## config.mk

```make
export PLATFORM = asap7
export DESIGN_NAME = multicore_launcher
export DESIGN_NICKNAME = d
export VERILOG_FILES = /design/src/rtl/multicore_launcher.sv
export SDC_FILE = /design/constraint.sdc
export NUM_CORES = 1
export LEC_CHECK = 0
export BUFFER_PORTS_ARGS = -buffer_cell BUFx2_ASAP7_75t_R
export CAP_MARGIN = 20
export CELL_PAD_IN_SITES_DETAIL_PLACEMENT = 1
export CELL_PAD_IN_SITES_GLOBAL_PLACEMENT = 1
export CORE_MARGIN = 0.75
export CORE_UTILIZATION = 50
export CORNER = BC
export CTS_BUF_LIST = BUFx8_ASAP7_75t_R
export DETAILED_ROUTE_END_ITERATION = 7
export GPL_TIMING_DRIVEN = 0
export PLACE_DENSITY = 0.88
export SETUP_SLACK_MARGIN = 2.0
export SLEW_MARGIN = 20
export SYNTH_ARGS = -nofsm -noshare
export SYNTH_HDL_FRONTEND = slang
export SYNTH_SLANG_ARGS = --single-unit
```

## constraint.sdc

```tcl
# times in ps, capacitances in fF
create_clock -name clk -period 410 [get_ports clk]
set_input_delay 20.5 -clock clk [delete_from_list [all_inputs] [get_ports clk]]
set_output_delay 20.5 -clock clk [all_outputs]
set_load 1 [all_outputs]
```

## src/rtl/multicore_launcher.sv

```systemverilog
`default_nettype none
// ============================================================================
// Module      : multicore_launcher
// Description : Waits for all selected cores to be ready, pulses a one-cycle
//               active-low start, then tracks completion and run length.
// Revision    : 1.0 - initial release
// ============================================================================
module multicore_launcher #(
    parameter int CORE_COUNT = 4,
    parameter int CYC_WIDTH  = 24
) (
    input  logic                  clk,
    input  logic                  rst,
    input  logic                  start,
    input  logic [CORE_COUNT-1:0] core_mask,
    input  logic [CORE_COUNT-1:0] core_ready,
    input  logic [CORE_COUNT-1:0] core_done,
    output logic [CORE_COUNT-1:0] core_startN,
    output logic                  busy,
    output logic                  all_done,
    output logic [CORE_COUNT-1:0] done_flags,
    output logic [CYC_WIDTH-1:0]  cycle_count
);

    localparam logic [CYC_WIDTH-1:0] c_CYC_ONE = {{(CYC_WIDTH-1){1'b0}}, 1'b1};

    typedef enum logic [2:0] {
        S_IDLE       = 3'd0,
        S_WAIT_READY = 3'd1,
        S_LAUNCH     = 3'd2,
        S_RUN        = 3'd3,
        S_FINISH     = 3'd4
    } state_t;

    state_t                r_state;
    logic [CORE_COUNT-1:0] r_maskQ;
    logic [CORE_COUNT-1:0] r_doneP;
    logic [CORE_COUNT-1:0] r_doneFlags;
    logic [CORE_COUNT-1:0] r_startN;
    logic [CYC_WIDTH-1:0]  r_cycleCount;
    logic                  r_busy;
    logic                  r_allDone;

    logic                  w_accept;
    logic                  w_allReady;
    logic [CORE_COUNT-1:0] w_doneRise;
    logic [CORE_COUNT-1:0] w_flagsNext;
    logic                  w_cntMax;

    assign w_accept    = start && (core_mask != '0);
    assign w_allReady  = (core_ready & r_maskQ) == r_maskQ;
    // Only a fresh 0->1 transition counts, so a level left over from the last run is ignored.
    assign w_doneRise  = core_done & ~r_doneP & r_maskQ;
    assign w_flagsNext = r_doneFlags | w_doneRise;
    assign w_cntMax    = &r_cycleCount;

    always_ff @(posedge clk or posedge rst) begin
        if (rst) begin
            r_state      <= S_IDLE;
            r_maskQ      <= '0;
            r_doneP      <= '0;
            r_doneFlags  <= '0;
            r_startN     <= '1;
            r_cycleCount <= '0;
            r_busy       <= 1'b0;
            r_allDone    <= 1'b0;
        end else begin
            r_doneP  <= core_done;
            r_startN <= '1;
            case (r_state)
                S_IDLE: begin
                    if (w_accept) begin
                        r_maskQ <= core_mask;
                        r_busy  <= 1'b1;
                        r_state <= S_WAIT_READY;
                    end
                end
                S_WAIT_READY: begin
                    // Start pulse and run-state clearing are registered on entry to LAUNCH.
                    if (w_allReady) begin
                        r_startN     <= ~r_maskQ;
                        r_doneFlags  <= '0;
                        r_cycleCount <= '0;
                        r_state      <= S_LAUNCH;
                    end
                end
                S_LAUNCH: begin
                    r_state <= S_RUN;
                end
                S_RUN: begin
                    r_doneFlags <= w_flagsNext;
                    if (!w_cntMax) begin
                        r_cycleCount <= r_cycleCount + c_CYC_ONE;
                    end
                    if ((w_flagsNext & r_maskQ) == r_maskQ) begin
                        r_busy    <= 1'b0;
                        r_allDone <= 1'b1;
                        r_state   <= S_FINISH;
                    end
                end
                S_FINISH: begin
                    if (w_accept) begin
                        r_maskQ   <= core_mask;
                        r_busy    <= 1'b1;
                        r_allDone <= 1'b0;
                        r_state   <= S_WAIT_READY;
                    end
                end
                default: begin
                    r_state <= S_IDLE;
                end
            endcase
        end
    end

    assign core_startN = r_startN;
    assign busy        = r_busy;
    assign all_done    = r_allDone;
    assign done_flags  = r_doneFlags;
    assign cycle_count = r_cycleCount;

endmodule
`default_nettype wire

```

==> impl_metrics.csv, run 1 <==
group,metric,value,unit
floorplanning,initial_core_util,51.20,%
critical_path,worst_ep_arrival_time,281,ps
detailed_routing,vias_after_detailed_routing,2804,
critical_path,startpoint_class,"register",
placement,count_of_port_buffers_added_during_placement,48,
synth,synthArstFlopShare,100.0,%
clocking,clk_pin_slew,15,ps
detailed_routing,drt_first_pass_iters,3,
timing,setup_viol,0,
power,vdd_drop_max,0.004939,V
power,totalPowerFinal,623.6,uW
placement,detail_placement_hpwl,566.6,um
synth,netlist_top_cells_area,"DFFASRHQNx1 47%, INVx1 5.1%, OA21x2 5.0%, OR3x1 5.0%, OAI21x1 4.1%",
clocking,tritoncts.num_buffers,5,
critical_path,worstSetupStartpoint,"cycle_count[10]",
run_status,status,"complete, no violations",
clocking,max_buffers_root_to_sink,2,
critical_path,worstPathMaxFanout,10,
grt,maximum_number_of_pins_on_one_net_before_global_route_repair,46,
power,p_leak,0.02268,uW
synth,postSynth.topFlopCell,"DFFASRHQNx1",
floorplanning,ioPinCount,49,
detailed_routing,first_iter_violations,68,
timing,timing.fmax,3.885,GHz
timing,skew,2.934,ps
critical_path,worst_ep_required_time,434,ps
floorplanning,placement_rows,31,
detailed_routing,viasPerCell,6.506,
placement,gpl.final_weighted_congestion,0.5517,
grt,grt_first_pass_wirelength,1.303,mm
floorplanning,core,71.41,sq um
critical_path,critPathCaptureType,"register",
synth,synth_warn,1,
floorplanning,chipHeight,10.05,um
detailed_routing,ant_nets,0,
critical_path,ff_to_ff_start,"cycle_count[10]",
synth,synth-seq-area-share,46.65,%
synth,netlist_top_cells_count,"45 x DFFASRHQNx1, 43 x INVx1, 21 x OR3x1",
final_layout,number_of_non_filler_instances_in_the_completed_layout,431,
clocking,root_buffer,"BUFx8",
clocking,tritoncts,"built",
detailed_routing,drcViolationCount,0,
timing,slew_viol_final,0,
min_path,min-delay-path-class,"in -> reg",
flow_run,max-cap-violations,0,
synth,synth_top_cell_by_area,"DFFASRHQNx1",
critical_path,worstSetupPathType,"reg -> reg",
clocking,post-cts-setup-buffer-count,0,
timing,max_slew.worst_pin.slew,150.8,ps
power,powerDensity,13530,nW/um^2
synth,synthesis.area,36.57,sq um
timing,time_the_final_worst_path_needs_with_i_o_delays_and_setup,257.4,ps
timing,hold_viol,0,
final_layout,ant_cells,0,
synth,synth-seq-cells,45,
detailed_routing,postRouteWirelength,788,um
clocking,clock_latency,38,ps
final_layout,num-nets-final,383,
floorplanning,fp.dieArea,101.0,sq um
final_layout,share_of_cells_above_drive_strength_1,34.42,%
min_path,hold_start,"core_done[3]",
clocking,clock_sinks,45,
synth,synth.lib_cells_used.distinct,33,
final_layout,fill_cells,570,
synth,syn_area_per_cell,0.1423,sq um
synth,yosys.area.top_type_share,46.65,%
placement,placed_cells_incl_taps,411,
final_layout,post-route-cell-area,46.07,sq um
floorplanning,die_w,10.05,um
synth,post-synth-top-count-cell,"DFFASRHQNx1",
grt,grt_pass1_vias,2706,
detailed_routing,wl_per_cell,1.828,um
timing,max_slew_margin,52.88,%
synth,syn-instance-count,257,
timing,rsz0062_at_grt,"no",
grt,grt.total_usage,10.17,%
clocking,h-tree-depth,2,
placement,place_area,43.81,sq um
grt,gr-total-overflow,0,
timing,timing.setup.tns,0,ps
final_layout,area.growth.synth_to_final,26.00,%
timing,timing.final.crit_share,62.78,%
final_layout,postLayoutCoreUtil,64.52,%
==> critical path, stage by stage (launching register included) <==
cell         delay, ps
DFFASRHQNx1         59
OR4x1               46
OR3x1               28
OR5x1               41
NAND2x2             21
BUFx6f              19
AO221x2             25
==> sequential cells by signal, indices dropped and copies added, names as in the netlist <==
name and count:
all_done 1, r_doneP 4, r_maskQ 4, core_startN 4, done_flags 4, busy 1
cycle_count 24, r_state 3
==> where the power goes <==
part           internal, uW  total [uW]  switching [uW]
Combinational           126         276             149
Sequential              179         222            43.7
Clock                  61.3         126            64.4
Total                   366         624             257
==> metrics by stage <==
step / setup WS, ps / hold WS (ps)
after global placement: 158.7 / 22.66
after global routing: 145.6 / 6.119
after detailed placement: 159.0 / 22.74
final: 152.6 / 5.672
after floorplan: 178.4 / 10.53
after CTS: 155.1 / 5.796
==> routing by layer <==
layer,GRT usage (%),up-vias,wire length (um)
M1,-,1064,-
M3,20.74,132,395
M5,3.197,0,27
M6,0,0,0
M7,0,-,0
M2,23.55,1579,300
M4,2.125,29,64
==> timing repair <==
action,CTS,global route
gates resized for setup,0,0
hold buffers,12,0
hold endpoints to repair,8,0
==> worst paths after layout <==
check	to	slack [ps]	depth (start not counted)
max	cycle_count[22]	153	6
min	r_doneP[3]	6	3
max reg2reg	cycle_count[22]	153	6
min reg2reg	cycle_count[19]	41	1
max in group asynchronous	core_startN[0]	340	2
min in group asynchronous	cycle_count[2]	14	2
==> area by class of cell <==
| class | count | area [sq um] | share of cell area [%] |
|---|---|---|---|
| Sequential cell | 45 | 17.06 | 37.03 |
| Multi-Input combinational cell | 159 | 16.84 | 36.55 |
| Timing Repair Buffer | 60 | 4.374 | 9.494 |
| Tie cell | 45 | 1.968 | 4.272 |
| Inverter | 43 | 1.895 | 4.114 |
| Tap cell | 62 | 1.808 | 3.924 |
| Clock buffer | 5 | 0.8748 | 1.899 |
| Buffer | 9 | 0.7436 | 1.614 |
| Clock inverter | 3 | 0.5103 | 1.108 |
==> logic make-up after synthesis <==
| group | count (synthesis) | synth area share, % |
|---|---|---|
| simple gates | 88 | 23.44 |
| compound gates | 67 | 20.85 |
| buf+inv | 52 | 7.177 |
| flops | 45 | 46.65 |
| xor+xnor | 4 | 1.754 |
| other cells | 1 | 0.1196 |
==> cell usage in the layout (no fill, tap or decap), drive strengths merged, types with 2 or more instances in the layout <==
cell type,n
AND2,7
AND3,2
AND5,2
AO21,9
AO221,2
AO32,4
AO33,2
AOI21,9
AOI22,3
BUF,74
DFFASRHQN,45
INV,45
NAND2,16
NOR2,4
NOR3,5
OA21,18
OA211,3
OAI21,13
OAI22,3
OR2,12
OR3,21
OR4,13
OR5,4
TIEHI,45
XNOR2,3
(Power assumes the default switching activity.)
==> inputs of run 2 (changes only) <==
--- a/config.mk
+++ b/config.mk
@@ -10,12 +10,12 @@
 export CELL_PAD_IN_SITES_DETAIL_PLACEMENT = 1
 export CELL_PAD_IN_SITES_GLOBAL_PLACEMENT = 1
 export CORE_MARGIN = 0.75
-export CORE_UTILIZATION = 50
+export CORE_UTILIZATION = 46
 export CORNER = BC
 export CTS_BUF_LIST = BUFx8_ASAP7_75t_R
 export DETAILED_ROUTE_END_ITERATION = 7
 export GPL_TIMING_DRIVEN = 0
-export PLACE_DENSITY = 0.88
+export PLACE_DENSITY = 0.82
 export SETUP_SLACK_MARGIN = 2.0
 export SLEW_MARGIN = 20
 export SYNTH_ARGS = -nofsm -noshare
==> constraint.sdc (replaced) <==
# times in ps, capacitances in fF
create_clock -name clk -period 250 [get_ports clk]
set_input_delay 12.5 -clock clk [delete_from_list [all_inputs] [get_ports clk]]
set_output_delay 12.5 -clock clk [all_outputs]
set_load 1 [all_outputs]
==> run 2 against run 1 <==
Sequential power grew 61%; cell count grew 3.2%; clock skew shrank 0.17 ps; setup slack lost 150 ps; non-clock buffer count grew 12; count of clock-buffer cells in the layout grew 2; combinational power grew 71%; largest power group unchanged; highest routed layer unchanged.
==> impl_metrics.csv, run 2 (synthesis gave the netlist of run 1 again) <==
group,metric,value,unit
critical_path,worst_ep_arrival_time,267,ps
grt,grt_first_pass_wirelength,1.293,mm
detailed_routing,ant_nets,0,
final_layout,num-nets-final,395,
detailed_routing,drcViolationCount,0,
floorplanning,placement_rows,32,
grt,globalRoutem3Util,19.90,%
detailed_routing,vias_after_detailed_routing,2855,
clocking,clock_latency,37,ps
critical_path,timing.critical_path.cells,"OR5x1 > OR2x2 > OR5x1 > NAND2x2 > BUFx6f > AO221x2",
clocking,max_buffers_root_to_sink,2,
final_layout,largest_register_ffs,24,
power,powerDensity,22240,nW/um^2
floorplanning,initial_core_util,47.79,%
timing,timing.final.crit_share,97.38,%
clocking,clock_sinks,45,
timing,skew,2.762,ps
timing,rsz0062_at_grt,"no",
critical_path,cpMostUsedCell,"OR5x1",
critical_path,startpoint_class,"register",
floorplanning,die_w,10.42,um
critical_path,ff2ff_path_depth,6,
final_layout,layout_commonest_cell,"BUFx2",
flow_run,max-cap-violations,0,
final_layout,ant_cells,0,
floorplanning,ioPinCount,49,
critical_path,worstSetupPathType,"reg -> reg",
grt,maximum_number_of_pins_on_one_net_before_global_route_repair,46,
grt,top_usage_layer,"M3",
final_layout,mostFrequentLayoutCells,"71 x BUFx2, 45 x DFFASRHQNx1, 45 x TIEHIx1, 42 x INVx1, 21 x OR3x1",
critical_path,largest_incremental_delay_on_the_critical_path,53,ps
detailed_routing,postRouteWirelength,789,um
final_layout,fill_cells,601,
timing,timing.fmax,4.108,GHz
critical_path,critPathCaptureType,"register",
final_layout,seqCellArea,17.06,sq um
timing,setup_viol,0,
clocking,tritoncts,"built",
floorplanning,core,76.52,sq um
timing,time_the_final_worst_path_needs_with_i_o_delays_and_setup,243.4,ps
grt,grt.m4_usage,2.959,%
final_layout,number_of_non_filler_instances_in_the_completed_layout,445,
power,vdd_drop_max,0.006869,V
grt,use_m2,19.36,%
grt,grt.total_usage,9.123,%
timing,max_slew.worst_pin.slew,149.6,ps
final_layout,area_of_the_multi_input_gates,16.87,sq um
detailed_routing,wl_per_cell,1.773,um
detailed_routing,first_iter_violations,56,
timing,max_slew_margin,53.24,%
clocking,root_buffer,"BUFx8",
min_path,worst_hold_depth,3,
placement,gpl.final_weighted_congestion,0.5880,
critical_path,path_depth,6,
timing,hold_viol,0,
detailed_routing,viasPerCell,6.416,
final_layout,area.growth.synth_to_final,28.67,%
timing,timing.setup.tns,0,ps
clocking,tritoncts.num_buffers,5,
run_status,status,"complete, no violations",
critical_path,worstPathMaxFanout,10,
clocking,clk_pin_slew,14,ps
grt,gr-total-overflow,0,
placement,count_of_port_buffers_added_during_placement,48,
clocking,h-tree-depth,2,
floorplanning,fp.dieArea,108.5,sq um
critical_path,max_stage_delay_cell_worst_path,"DFFASRHQNx1",
final_layout,share_of_cells_above_drive_strength_1,37.01,%
grt,grt_pass1_vias,2814,
detailed_routing,drt_first_pass_iters,4,
placement,detail_placement_hpwl,568.3,um
power,p_leak,0.02414,uW
critical_path,worst_ep_required_time,274,ps
placement,placed_cells_incl_taps,413,
floorplanning,chipHeight,10.42,um
min_path,min-delay-path-class,"in -> reg",
critical_path,critical_path.n_buffers_inverters,1,
timing,slew_viol_final,0,
critical_path,critPathTopFamily,"simple AND/OR/NAND/NOR gates",
## run 2: cell types whose count changed in the layout (fill, tap and decap cells not counted), sizes merged
cell and change:
INV -1, BUF +14, CKINVDC -1
## run 2: report_power, final
group | switching, uW | internal [uW] | leakage [uW]
Combinational | 252 | 219 | 0.0181
Clock | 90.7 | 128 | 0.00110
Sequential | 63.5 | 293 | 0.00496
Total | 406 | 640 | 0.0241
## run 2: path summary, 6_finish.rpt
kind                                  from         endpoint  slack, ps
max                         cycle_count[1]  cycle_count[22]          7
max reg2reg                 cycle_count[1]  cycle_count[22]          7
min in group asynchronous              rst  cycle_count[21]          8
min reg2reg                cycle_count[19]  cycle_count[19]         42
min                           core_mask[1]       r_maskQ[1]          2
max in group asynchronous              rst   core_startN[1]        180
## run 2: layout make-up
cell class	count	share of cell area, %
Inverter	43	4.029
Timing Repair Buffer	72	11.40
Sequential cell	45	36.26
Clock buffer	7	2.603
Clock inverter	1	0.1240
Multi-Input combinational cell	159	35.85
Buffer	9	1.580
Tie cell	45	4.183
Tap cell	64	3.967
## run 2: tightest hold or removal path: stages
cell    delay (ps)
BUFx2           11
BUFx2           13
OA21x2          16
## run 2: timing repair
action / in CTS / in global routing
setup buffers: 2 / 6
hold buffers: 16 / 0
resized for setup: 0 / 2
setup endpoints to repair: 1 / 2
pin swaps: 0 / 2
endpoints found under the hold margin: 8 / 0
## run 2: layer usage
metal / part of all wire (%) / routed length [um] / vias to the layer above
M7: 0 / 0 / -
M6: 0 / 0 / 0
M5: 2.8 / 22 / 0
M4: 7.5 / 59 / 34
M3: 54 / 423 / 153
M2: 36 / 284 / 1580
M1: - / - / 1088
## run 2: stage by stage
step / setup slack [ps] / cell area (sq um) / power (uW) / hold slack [ps] / util (%)
global route: 0.5474 / 47.05 / 1086 / 1.195 / 61.49
floorplan: 18.36 / 38.49 / 716.2 / 2.528 / -
CTS: 2.659 / 46.50 / 1041 / 1.570 / 60.77
global placement: -1.624 / 43.86 / 810.7 / 14.93 / 57.32
finish: 6.556 / 47.05 / 1046 / 1.816 / 61.49
detailed placement: -1.263 / 43.87 / 814.8 / 14.79 / 57.34
==> inputs of run 3 (changes only) <==
--- a/config.mk
+++ b/config.mk
@@ -16,6 +16,7 @@
 export DETAILED_ROUTE_END_ITERATION = 7
 export GPL_TIMING_DRIVEN = 0
 export PLACE_DENSITY = 0.82
+export REMOVE_ABC_BUFFERS = 1
 export SETUP_SLACK_MARGIN = 2.0
 export SLEW_MARGIN = 20
 export SYNTH_ARGS = -nofsm -noshare
==> run 3 against run 2 <==
Register-to-register slack about the same; total power increased by 2.5%; sequential share of layout area decreased by 0.43 points; setup slack got worse by 0.052 ps; combinational power increased by 4.9%; cell count increased by 0.67%; first-iteration DRC count increased by 43%; wire length increased by 7.4%; sequential power increased by 4%; global-route usage increased by 0.55 points; clock power decreased by 5%; design area increased by 1.2%; highest routed layer unchanged.
==> impl_metrics.csv, run 3 (synthesis gave the netlist of run 1 again) <==
group,metric,value,unit
grt,gr-total-overflow,0,
placement,count_of_port_buffers_added_during_placement,48,
timing,timing.fmax,4.107,GHz
clocking,tritoncts,"built",
timing,hold_viol,0,
final_layout,largest_register_ffs,24,
timing,rsz0062_at_grt,"yes",
run_status,status,"complete, no violations",
power,p_clk_share,19.4,%
timing,setup_viol,0,
critical_path,critPathTopFamily,"simple AND/OR/NAND/NOR gates",
final_layout,mostFrequentLayoutCells,"64 x BUFx2, 45 x DFFASRHQNx1, 45 x TIEHIx1, 42 x INVx1, 19 x OR3x1",
detailed_routing,m3RoutedLength,438,um
floorplanning,ioPinCount,49,
timing,time_the_final_worst_path_needs_with_i_o_delays_and_setup,243.5,ps
power,cell_internal_pwr,636.4,uW
grt,grt_pass1_vias,2880,
power,share_seq_of_total_power,34.5,%
clocking,tritoncts.num_buffers,5,
critical_path,worst_ep_arrival_time,267,ps
placement,place_area,43.13,sq um
detailed_routing,first_iter_violations,80,
timing,timing.setup.tns,0,ps
critical_path,worstSetupStartpoint,"cycle_count[3]",
final_layout,layout_commonest_cell,"BUFx2",
detailed_routing,viasPerCell,6.480,
final_layout,share_of_cells_above_drive_strength_1,38.28,%
floorplanning,fp.dieArea,108.5,sq um
critical_path,critical_path.n_buffers_inverters,1,
critical_path,ff_to_ff_start,"cycle_count[3]",
detailed_routing,route.m4.wl,67,um
placement,detail_placement_hpwl,550.5,um
timing,slew_viol_final,0,
final_layout,post-route-cell-area,47.62,sq um
min_path,hold_start,"core_mask[3]",
clocking,root_buffer,"BUFx8",
clocking,clock_sinks,45,
clocking,clock_latency,39,ps
detailed_routing,m2_length,314,um
clocking,max_buffers_root_to_sink,2,
min_path,min-delay-path-class,"in -> reg",
placement,gpl.final_weighted_congestion,0.5430,
grt,grt_first_pass_wirelength,1.367,mm
floorplanning,die_w,10.42,um
detailed_routing,highest_layer,"M5",
final_layout,num-nets-final,398,
power,p_leak,0.02488,uW
floorplanning,core,76.52,sq um
power,powerDensity,22520,nW/um^2
detailed_routing,postRouteWirelength,847,um
timing,skew,3.080,ps
power,switchingPower,435.9,uW
critical_path,startpoint_class,"register",
floorplanning,chipHeight,10.42,um
critical_path,timing.critical_path.cells,"OR5x2 > BUFx3 > OR3x1 > OR2x2 > OR4x1 > AOI22x1",
critical_path,r2r_slack,7,ps
clocking,clk_pin_slew,15,ps
detailed_routing,drcViolationCount,0,
grt,maximum_number_of_pins_on_one_net_before_global_route_repair,46,
critical_path,max_stage_delay_cell_worst_path,"DFFASRHQNx1",
critical_path,critPathCaptureType,"register",
critical_path,worst_ep_required_time,273,ps
critical_path,largest_incremental_delay_on_the_critical_path,56,ps
grt,grt.total_usage,9.669,%
power,combinationalPowerShare,46.1,%
timing,fin_worst_hold_slack,1.159,ps
floorplanning,placement_rows,32,
detailed_routing,ant_nets,0,
detailed_routing,drt_first_pass_iters,4,
detailed_routing,wl_per_cell,1.891,um
power,vdd_drop_max,0.005847,V
final_layout,area.growth.synth_to_final,30.22,%
final_layout,ant_cells,0,
timing,max_slew.worst_pin.slew,154.7,ps
critical_path,worstPathMaxFanout,7,
timing,max_slew_margin,51.65,%
floorplanning,initial_core_util,47.79,%
timing,timing.final.crit_share,97.40,%
detailed_routing,vias_after_detailed_routing,2903,
power,power_switching_share,40.65,%
critical_path,worstSetupPathType,"reg -> reg",
flow_run,max-cap-violations,0,
clocking,h-tree-depth,2,
## run 3: cell types whose count changed in the layout (fill, tap and decap cells not counted), moves of 2 or more
cell   previous run  this run
BUFx3             9        18
OR3x1            21        19
BUFx8             7         5
BUFx2            71        64
OR3x2             0         2
## run 3: tightest hold or removal path, stage by stage
cell and delay (ps):
BUFx2 10, BUFx2 13, OA21x2 16
## run 3: area by class of cell
class	count	area (sq um)
clock buffers	5	0.8748
clock inverters	3	0.5103
fillers	607	28.90
inverters	43	1.895
multi-input cells	159	16.91
flip-flops and latches	45	17.06
well taps	64	1.866
tie cells	45	1.968
repair buffers	84	6.532
## run 3: routing by layer
layer	global-route usage [%]	up-vias
M7	0	-
M2	21.87	1612
M4	2.256	36
M1	-	1094
M5	2.621	0
M3	20.30	161
M6	0	0
## run 3: worst paths after layout
| kind | end | cells after the start |
|---|---|---|
| hold reg to reg | cycle_count[19] | 1 |
| hold / removal | r_maskQ[3] | 3 |
| setup / recovery | cycle_count[15] | 6 |
| min in group asynchronous | r_doneP[1] | 2 |
| max in group asynchronous | core_startN[3] | 2 |
| setup reg to reg | cycle_count[15] | 6 |
## run 3: per-stage QoR
step / setup slack [ps] / power [uW] / utilization (%) / cells
6_report: 6.503 / 1072 / 62.23 / 448
5_1_grt: 0.7574 / 1109 / 62.23 / 448
4_1_cts: 2.593 / 1041 / 61.41 / 441
3_5_place_dp: -25.81 / 793.8 / 56.36 / 404
3_3_place_gp: -24.97 / 786.6 / 56.35 / 404
2_1_floorplan: -2.477 / 694.6 / - / 292
## run 3: power groups by stage
stage | clock network, uW | registers (uW) | logic (uW)
3_5_place_dp | 0 | 381 | 413
4_1_cts | 209 | 375 | 457
6_report | 208 | 370 | 494
5_1_grt | 217 | 374 | 517
2_1_floorplan | 0 | 369 | 326
3_3_place_gp | 0 | 379 | 408
## run 3: timing repair
item	in CTS	in global routing
hold endpoints to repair	8	0
hold buffers	16	0
gates resized for setup	4	1
pin swaps	4	0
cloned	0	0
setup buffers	13	7
endpoints found under the setup margin	22	12
